File: config.mk
export PLATFORM = asap7
export DESIGN_NAME = fpu_add_sequencer
export DESIGN_NICKNAME = d
export VERILOG_FILES = /design/src/rtl/fpu_add_sequencer.sv
export SDC_FILE = /design/constraint.sdc
export NUM_CORES = 1
export LEC_CHECK = 0
export BUFFER_PORTS_ARGS = -buffer_cell BUFx4_ASAP7_75t_R
export CAP_MARGIN = 20
export CORE_MARGIN = 1.2
export CORE_UTILIZATION = 35
export CORNER = BC
export CTS_CLUSTER_SIZE = 8
export DETAILED_ROUTE_END_ITERATION = 6
export GPL_TIMING_DRIVEN = 0
export PLACE_DENSITY_LB_ADDON = 0.3
export RECOVER_POWER = 25
export SLEW_MARGIN = 20
export SYNTH_ARGS = -nofsm -noshare
export SYNTH_HDL_FRONTEND = slang
export SYNTH_SLANG_ARGS = --single-unit
File: constraint.sdc
# times in ps, capacitances in fF
create_clock -name clk -period 220 [get_ports clk]
set_input_delay 44 -clock clk [delete_from_list [all_inputs] [get_ports clk]]
set_output_delay 44 -clock clk [all_outputs]
set_load 2 [all_outputs]
File: src/rtl/fpu_add_sequencer.sv
// fpu_add_sequencer: control FSM stepping the FPU add datapath through align/add/norm/expupd/denorm/round
// Ports: start_valid/start_ready accept an operation; op_special bypasses straight to the result;
// max_exponent_z/underflow_flag/excessive_shift_left are sampled in EXPUPD; *_en are one-cycle stage enables;
// shift_en/shift_amt drive one denormalization step; result_valid/result_ready hand off the result together
// with force_inf and the sticky overflow_o/underflow_o status; busy is high whenever not idle.
module fpu_add_sequencer #(
    parameter int MAX_STEP  = 8,
    parameter int SHIFT_SAT = 27
) (
    input  logic       clk,
    input  logic       rst,
    input  logic       start_valid,
    output logic       start_ready,
    input  logic       op_special,
    input  logic       max_exponent_z,
    input  logic       min_exponent_z,
    input  logic       underflow_flag,
    input  logic [9:0] excessive_shift_left,
    output logic       align_en,
    output logic       add_en,
    output logic       norm_en,
    output logic       expupd_en,
    output logic       round_en,
    output logic       shift_en,
    output logic [3:0] shift_amt,
    output logic       force_inf,
    output logic       result_valid,
    input  logic       result_ready,
    output logic       overflow_o,
    output logic       underflow_o,
    output logic       busy
);
    typedef enum logic [2:0] {IDLE, ALIGN, ADD, NORM, EXPUPD, DENORM, ROUND, DONE} state_t;
    localparam logic [4:0] STEP  = 5'(MAX_STEP);
    localparam logic [4:0] SAT   = 5'(SHIFT_SAT);
    localparam logic [9:0] SAT10 = 10'(SHIFT_SAT);
    state_t state, state_n;
    logic [4:0] rem, rem_n, step;
    logic ovf_n, unf_n, inf_n;
    // min_exponent_z alone is a legal zero/subnormal result and never changes control flow
    logic unused;
    assign unused = min_exponent_z;
    assign start_ready = state == IDLE;
    assign step = rem > STEP ? STEP : rem;
    always_comb begin
        state_n = state;
        rem_n   = rem;
        ovf_n   = overflow_o;
        unf_n   = underflow_o;
        inf_n   = force_inf;
        case (state)
            IDLE:
                if (start_valid) begin
                    ovf_n   = 1'b0;
                    unf_n   = 1'b0;
                    inf_n   = 1'b0;
                    state_n = op_special ? DONE : ALIGN;
                end
            ALIGN:  state_n = ADD;
            ADD:    state_n = NORM;
            NORM:   state_n = EXPUPD;
            EXPUPD:
                if (max_exponent_z) begin
                    ovf_n   = 1'b1;
                    inf_n   = 1'b1;
                    state_n = DONE;
                end else if (underflow_flag) begin
                    // saturate before loading so the 5-bit counter can never wrap
                    unf_n   = 1'b1;
                    rem_n   = excessive_shift_left > SAT10 ? SAT : excessive_shift_left[4:0];
                    state_n = rem_n != 5'd0 ? DENORM : ROUND;
                end else begin
                    state_n = ROUND;
                end
            DENORM: begin
                rem_n   = rem - step;
                state_n = rem_n == 5'd0 ? ROUND : DENORM;
            end
            ROUND:  state_n = DONE;
            DONE:   state_n = result_ready ? IDLE : DONE;
            default: state_n = IDLE;
        endcase
    end
    // outputs are registered from the next state so each enable lines up with its state cycle
    always_ff @(posedge clk or posedge rst) begin
        if (rst) begin
            state        <= IDLE;
            rem          <= 5'd0;
            overflow_o   <= 1'b0;
            underflow_o  <= 1'b0;
            force_inf    <= 1'b0;
            align_en     <= 1'b0;
            add_en       <= 1'b0;
            norm_en      <= 1'b0;
            expupd_en    <= 1'b0;
            round_en     <= 1'b0;
            shift_en     <= 1'b0;
            shift_amt    <= 4'd0;
            result_valid <= 1'b0;
            busy         <= 1'b0;
        end else begin
            state        <= state_n;
            rem          <= rem_n;
            overflow_o   <= ovf_n;
            underflow_o  <= unf_n;
            force_inf    <= inf_n;
            align_en     <= state_n == ALIGN;
            add_en       <= state_n == ADD;
            norm_en      <= state_n == NORM;
            expupd_en    <= state_n == EXPUPD;
            round_en     <= state_n == ROUND;
            shift_en     <= state_n == DENORM;
            shift_amt    <= state_n == DENORM ? (rem_n > STEP ? 4'(MAX_STEP) : rem_n[3:0]) : 4'd0;
            result_valid <= state_n == DONE;
            busy         <= state_n != IDLE;
        end
    end
endmodule

# == Yosys cells after proc, flatten, opt, wreduce, memory -nomap -nowiden ==
# Index checks and enable logic that the tools add are counted.
# word_totals
inputBits,18
output_inout_bits,16
regBits,22
wordCells,63
# classes
eq_ne,18
order_cmp,3
add_sub_neg,1
mux,21
reduce_logical,7
# ops
cell,count
$eq 3x3->1 const B,8
$pmux 3 s8,1
$mux 5,4
$eq 3x2->1 const B,4
$gt 10x5->1 const B,1
$gt 5x4->1 const B,2
$pmux 5 s2,1
$mux 3,3
$mux 2,4
$mux 4,2
$ne 2x2->1 const B,4
$eq 3x1->1 const B,2
$logic_not 5->1,1
$reduce_bool 5->1,1
$sub 5x5->5,1
$mux 1,4
$pmux 1 s2,2
$reduce_and 4->1,1
$logic_not 3->1,1
$reduce_and 3->1,1
$reduce_bool 3->1,1
$reduce_bool 2->1,1

# == Depth between registers and ports, before layout ==
# Gate-level depths: netlist of the first run.
# logic_depth
ltp_word,9
depth_mapped,8
depth_no_buf,6

# == Worst setup path after synthesis of the first run ==
# No wires, ideal clock.
# synth_timing
path_kind,in2reg
start,input port excessive_shift_left[5]
end,register result_valid
path_stages,7
path_slack_ps,15.7
setup_ps,14.6
arrival_time_ps,189.7
t_required_ps,205.4
path_cell_list,OR5x1 OR3x1 AO21x2 AO32x1 BUFx6f INVx3 AND2x2
# synth_via
elab_chain_cells,8
# synth_rtl
element,line_no,source
from (decl),18,"input logic [9:0] excessive_shift_left,"
$gt 10x5->1,70,rem_n = excessive_shift_left > SAT10 ? SAT : excessive_shift_left[4:0];
$mux 5,70,
$reduce_bool 5->1,71,state_n = rem_n != 5'd0 ? DENORM : ROUND;
$mux 2,71,
$mux 2,67,end else if (underflow_flag) begin
$mux 2,63,if (max_exponent_z) begin
$pmux 3 s8,51,case (state)
via state_n[1],37,"state_t state, state_n;"
$eq 3x3->1,114,result_valid <= state_n == DONE;
to (signal assigned),99,result_valid <= 1'b0;
to (signal assigned),114,
to (decl),27,"output logic result_valid,"
# The timed path passes the listed nets, and every way through them passes these cells.
# A chain may end at the register's enable or synchronous reset.

# == Worst setup path in the final report of the first run ==
# layout_timing
start,register state[2]
end,output port start_ready
# layout_via
elab_chain_cells,1
# layout_rtl
element,line_no,source
from (decl),37,
from (signal assigned),102,state <= state_n;
$logic_not 3->1,43,assign start_ready = state == IDLE;
to (decl),13,"output logic start_ready,"
# No other way between the ends.

==> results of run 1 <==
-- registers in the layout (all words and copies together), names as in the netlist --
register,cells
underflow_o,1
norm_en,1
busy,1
rem,5
add_en,1
expupd_en,1
result_valid,1
overflow_o,1
state,3
align_en,1
shift_amt,4
shift_en,1
round_en,1
-- Yosys cell counts, types with 4 or more instances --
cell / count / area share (%)
AO32x1: 5 / 3.2
OR3x1: 4 / 1.9
NAND2x1: 7 / 3.3
AND3x1: 7 / 3.3
DFFASRHQNx1: 22 / 45
BUFx2: 7 / 2.8
AND4x1: 5 / 2.8
INVx1: 27 / 6.4
AND2x2: 5 / 2.4
AO21x1: 5 / 2.4
NOR2x1: 5 / 2.4
-- area by class of cell --
type	count	area, µm²	share of cell area (%)
buffer	10	0.846	3.43
timing repair buffer	34	3.44	13.9
clock buffer	3	0.219	0.887
sequential	22	8.34	33.8
tap	52	1.52	6.15
tie	22	0.962	3.90
clock inverter	1	0.0729	0.296
inverter	28	1.25	5.08
multi-input combinational	72	8.02	32.5
-- stage by stage --
step	hold WS (ps)	area, µm²	instances
floorplan	41.0	19.4	154
global placement	43.8	24.2	238
detailed placement	43.7	24.2	238
CTS	26.9	24.6	243
global route	25.2	24.7	244
finish	26.3	24.7	244
-- worst min-delay path by stage --
stage,start,to,slack (ps),depth (start not counted)
final,excessive_shift_left[2],rem[2],26,3
after global routing,excessive_shift_left[2],rem[2],25,3
after CTS,excessive_shift_left[2],rem[2],27,3
after detailed placement,rem[2],rem[2],44,1
after global placement,rem[2],rem[2],44,1
after floorplan,rem[2],rem[2],41,1
-- cell families after synthesis --
logic type / share of synthesized area (%)
flip-flops: 45.1
buffers and inverters: 11.3
other: 0.237
AO/OA/AOI/OAI: 19.6
AND/OR/NAND/NOR: 23.8
-- worst min-delay path: stages --
cell and delay (ps):
BUFx4 17, NAND2x1 10, OAI22x1 8
-- cell usage in the layout, fill, tap and decap left out, drive strengths merged --
cell	instances
BUF	47
INV	29
DFFASRHQN	22
TIEHI	22
AND3	7
NAND2	7
AND2	6
AO21	6
NOR2	5
AO32	5
AND4	5
OR3	4
OR5	3
OA211	3
OR2	3
OR4	2
NOR3	2
OA21	2
AOI211	2
AOI21	2
AO211	2
AO31	1
OA33	1
OAI22	1
OA31	1
AOI22	1
NAND3	1
-- power by group through the flow --
stage	Combinational, mW	Clock (mW)	Sequential (mW)
4_1_cts	0.482	0.0707	0.220
3_5_place_dp	0.475	0	0.225
6_report	0.485	0.0699	0.218
2_1_floorplan	0.375	0	0.221
5_1_grt	0.510	0.0757	0.222
3_3_place_gp	0.471	0	0.224
-- layer usage --
metal	vias up	GRT usage, %
M1	543	-
M2	726	9.13
M3	61	10.7
M4	16	1.85
M5	0	2.20
M6	0	0
M7	-	0
-- timing repair --
action,CTS,global route
setup endpoints to repair,1,2
hold buffers,0,0
cloned,0,0
gates resized for setup,1,0
setup buffers,1,1
==> impl_results.md, run 1 <==
- Area growth, synth to finish: 33.4%
- Outcome: finished, final reports clean
- Max incr delay on CP: 54 ps
- Critical Path, Cell by Cell: BUFx3 > AND3x1 > BUFx2 > BUFx4
- Buffers on Ports: 32
- Fin. Hold Viols: 0
- P_int: 0.458 mW
- Number of global-route vias before repair: 1384
- Die Span X: 9.67 µm
- Highest Signal Layer: M5
- CP required: 176 ps
- Final core occ: between 40% and 50%
- Fillers: 287
- Setup-failing EPs final: 0
- Reg power frac: about 28%
- R2R Path End: result_valid
- Cells after Synth: approximately 130
- Worst hold path type: input port to flop
- Chip height: 9.67 µm
- Register area share after synthesis: 45.1%
- Combinational cell fraction of total power: between 60% and 70%
- 1st-iter DRT viols: 23
- Mapped Area: 18.5 µm²
- Dpl ws: -9.76 ps
- Full die area: 93.5 µm²
- R2R Setup Slk: 5 ps
- Gr usage total: roughly 5%
- First-pass DRT Iterations: 4
- P_leak: 11.8 nW
- CTS tree: built
- Clock Tree Buf Depth: 2
- Vias: 1346
- Switching pwr: 0.315 mW
- Grt total ovfl: 0
- Ant diodes: 0
- Top FF cell, synth: DFFASRHQNx1
- Relative slew slack: roughly 59%
- WP depth: 4
- Critical path arrival: 172 ps
- Pins over their slew limit: 0
- Yosys cell types: 32
- DR WL M4: 32 µm
- Initial core utilization: 36.7%
- Wire per inst: 1.44 µm
- Max Cap Viol: 0
- CORE AREA: 50.4 µm²
- CP Launch Point: state[2]
- VDD IR-drop max: between 0.005 and 0.006 V
- Post-synth ARST share: 100%
- Row count: 26
- Final period util: 98.2%
- Vias per cell: approximately 5.5
- CTS H-tree lvls: 1
- Remaining DRCs: 0
- IO Pins: 34
- Endpoint class of the critical path: output pin
- Setup Crit Path Kind: flop to output pin
- Routed wl M3: 179 µm
- Pwr/cell area: around 31000 nW/µm²
- WL final: between 300 and 400 µm
- # clock sinks: 22
- Final setup skew: 3.21 ps
- Clock Latency Late Sink: roughly 36 ps
- Fmax: around 4600 MHz
- Setup Total Neg Slack: 0 ps
- Seq cells post-synth: 22
- WL M2: 123 µm
- Clk pwr share: approximately 9%
- R2R cell count: 7
- Mapped Avg Cell Area: 0.139 µm²
- RSZ-0062 raised after global routing: true
- Pin count of the biggest net entering global routing: 23
- Critical R2R Launch: state[2]
- Post-layout nets: 211
- First-pass GRT wire length: ~600 µm
- Switch share: 40.8%
- Final Worst Setup Slack: 4.06 ps
- Num CTS Buffers: 3
- CP Launch Type: flop
- Final ANT Viol Nets: 0
- Slowest-stage cell, CP: DFFASRHQNx1
- Clock root cell: BUFx2
- Layout cell share with drive strength beyond 1: around 36%
- Worst-path maximum fanout: 10
- Delay-heaviest family, CP: buffers and inverters
- Final min period: 216 ps
- End point of the critical path: start_ready
- Total Power: 0.773 mW
- Routability Congestion: 0.505
- Clk slew on worst S/H paths: slightly below 30 ps
- Ys Warns: 1
- Worst path bufs/invs: 3
- Tightest Pin Transition: 132 ps
- Hpwl dp: 300 µm
No activity file was read; power rests on OpenSTA's default activity.
==> run 2, diff against run 1 <==
--- a/config.mk
+++ b/config.mk
@@ -5,11 +5,13 @@
 export SDC_FILE = /design/constraint.sdc
 export NUM_CORES = 1
 export LEC_CHECK = 0
+export ABC_AREA = 1
 export BUFFER_PORTS_ARGS = -buffer_cell BUFx4_ASAP7_75t_R
 export CAP_MARGIN = 20
 export CORE_MARGIN = 1.2
 export CORE_UTILIZATION = 35
 export CORNER = BC
+export CTS_CLUSTER_DIAMETER = 5
 export CTS_CLUSTER_SIZE = 8
 export DETAILED_ROUTE_END_ITERATION = 6
 export GPL_TIMING_DRIVEN = 0
==> impl_results.md, run 2 <==
- CORE AREA: 54.7 µm² (+8.5%)
- Worst-path maximum fanout: 8 (-2)
- # clock sinks: 22 (unchanged)
- WL final: 305 µm (-13%)
- Outcome: finished, final reports clean
- First-pass DRT Iterations: 2 (-2)
- IO Pins: 34 (unchanged)
- Mapped Avg Cell Area: 0.133 µm² (-4.3%)
- P_leak: 12.7 nW (+7.8%)
- Setup Crit Path Kind: flop to output pin
- Gr usage total: 4.16% (-0.77 points)
- Setup Total Neg Slack: 0 ps (unchanged)
- Die Span X: 9.95 µm (+2.9%)
- Buffers on Ports: 32 (unchanged)
- Grt total ovfl: 0 (unchanged)
- Pins over their slew limit: 0 (unchanged)
- Layout cell share with drive strength beyond 1: 30.1% (-5.8 points)
- Post-synth ARST share: 100% (unchanged)
- Area growth, synth to finish: 32.0%
- Final core occ: 48.1% (-0.78 points)
- Critical path arrival: 155 ps (-17 ps)
- Area after DPL: 25.7 µm² (+6.3%)
- Full die area: 99.0 µm² (+6.0%)
- Ys Warns: 1 (unchanged)
- Seq cells post-synth: 22 (unchanged)
- Final period util: 90.5% (-7.7 points)
- Hpwl dp: 267 µm (-11%)
- Final Instance Area: 26.3 µm² (+6.8%)
- Final setup skew: 2.77 ps (-0.435 ps)
- Yosys cell types: 25 (-22%)
- Dominant cells by area after synthesis: DFFASRHQNx1, INVx1, NOR2x1
- Final min period: 199 ps (-16.9 ps)
- Most frequent cell after synthesis: INVx1
- Chip height: 9.95 µm (+2.9%)
- Clock Tree Buf Depth: 2 (unchanged)
- Clock Latency Late Sink: 35 ps (about the same)
- Num CTS Buffers: 3 (unchanged)
- First-pass GRT wire length: 535 µm (-8.2%)
- CP required: 176 ps (about the same)
- Yosys top cell by area: DFFASRHQNx1
- Most flop-heavy register: rem
- 1st-iter DRT viols: 28 (+22%)
- CTS H-tree lvls: 1 (unchanged)
- Vias per cell: 4.92 (-11%)
- VDD IR-drop max: 0.00613 V (+14%)
- CTS tree: built
- CTS Hold Buffers Added: 0 (unchanged)
- Final ANT Viol Nets: 0 (unchanged)
- Row count: 27 (+3.8%)
- RSZ-0062 raised after global routing: false
- Register area share after synthesis: 41.8% (-3.3 points)
- Remaining DRCs: 0 (unchanged)
- Relative slew slack: 58.5% (-0.35 points)
- CP Launch Type: flop
- Fmax: 5020 MHz (+8.5%)
- Most common library cells after synthesis: INVx1, DFFASRHQNx1, NOR2x1
- Fillers: 324 (+13%)
- Worst hold path type: input port to flop
- Tightest Pin Transition: 133 ps (+1.11 ps)
- Setup-failing EPs final: 0 (unchanged)
- Pwr/cell area: 33800 nW/µm² (+8.0%)
- Wire per inst: 1.16 µm (-20%)
- Post-layout nets: 228 (+8.1%)
- Initial core utilization: 36.5% (-0.19 points)
- Fin. Hold Viols: 0 (unchanged)
- Mapped Area: 20.0 µm² (+8.0%)
- Endpoint class of the critical path: output pin
- Yosys top cell area share: 41.8% (-3.3 points)
- Clk slew on worst S/H paths: 27 ps (-2 ps)
- Commonest non-fill, non-tap cell in the layout: INVx1
- Max Cap Viol: 0 (unchanged)
- Cells after Synth: 150 (+13%)
- Ant diodes: 0 (unchanged)
- Biggest regs: rem x5, shift_amt x4, state x3
- Clock root cell: BUFx2
- Routability Congestion: 0.503 (-0.32%)
- Most frequent cells in the layout: INVx1, BUFx4, DFFASRHQNx1, TIEHIx1, NOR2x1
- Pin count of the biggest net entering global routing: 23 (unchanged)
- Number of global-route vias before repair: 1258 (-9.1%)
- Vias: 1295 (-3.8%)
- Max reg flops: 5 (unchanged)
- Top FF cell, synth: DFFASRHQNx1
-- run 2: cell count changes after synthesis, moves of 6 or more --
cell / change
AOI21x1: +7
BUFx2: -6
NOR2x2: +6
OAI21x1: +11
NOR2x1: +11
INVx1: +8
-- run 2: routing by layer --
metal	track usage, %	vias up	wire length (µm)
M6	0	0	0
M4	1.32	21	22
M2	8.50	675	118
M1	-	543	-
M5	2.09	0	18
M7	0	-	0
M3	8.41	56	145
-- run 2: cell type report --
class / count / area [µm²] / share of cell area, %
multi-input combinational: 84 / 9.32 / 35.4
sequential: 22 / 8.34 / 31.7
timing repair buffer: 34 / 3.50 / 13.3
inverter: 40 / 1.90 / 7.19
tap: 54 / 1.57 / 5.98
tie: 22 / 0.962 / 3.65
clock buffer: 4 / 0.394 / 1.49
buffer: 3 / 0.365 / 1.38
-- run 2: cells by family after synthesis --
family                 Yosys count  synth area share [%]
flip-flops                      22                  41.8
AND/OR/NAND/NOR                 53                  29.4
buffers and inverters           43                  11.3
XOR/XNOR                         1                 0.804
AO/OA/AOI/OAI                   30                  16.5
other                            1                 0.219
-- run 2: power breakdown --
part           internal, mW  total (mW)  switching (mW)
clock network        0.0390      0.0842          0.0451
logic                 0.235       0.580           0.345
registers             0.200       0.228          0.0278
total                 0.474       0.892           0.418
-- run 2: critical path: stages, from the launching register on --
cell and delay (ps):
DFFASRHQNx1 46, BUFx6f 19, NAND2x2 16, NOR2x2 14
BUFx4 23
-- run 2: timing repair --
| action | CTS | global route |
|---|---|---|
| endpoints found under the setup margin | 0 | 6 |
| gates resized for setup | 0 | 0 |
| setup buffers | 0 | 2 |
-- run 2: metrics by stage --
step | std cells | hold WS (ps) | worst slack, ps | power (mW)
floorplan | 171 | 37.0 | 21.9 | 0.698
global placement | 257 | 38.1 | 6.43 | 0.801
detailed placement | 257 | 38.6 | 6.42 | 0.804
CTS | 261 | 28.1 | 2.50 | 0.886
global route | 263 | 26.8 | 14.3 | 0.932
finish | 263 | 29.0 | 21.0 | 0.892
-- run 2: final timing paths --
check	startpoint	endpoint	slack, ps	cells past startpoint
min in group asynchronous	rst	shift_en	43	2
max in group asynchronous	rst	underflow_o	155	2
hold reg to reg	underflow_o	underflow_o	39	1
setup / recovery	state[0]	start_ready	21	4
setup reg to reg	state[2]	shift_amt[3]	23	10
hold / removal	excessive_shift_left[2]	rem[2]	29	3
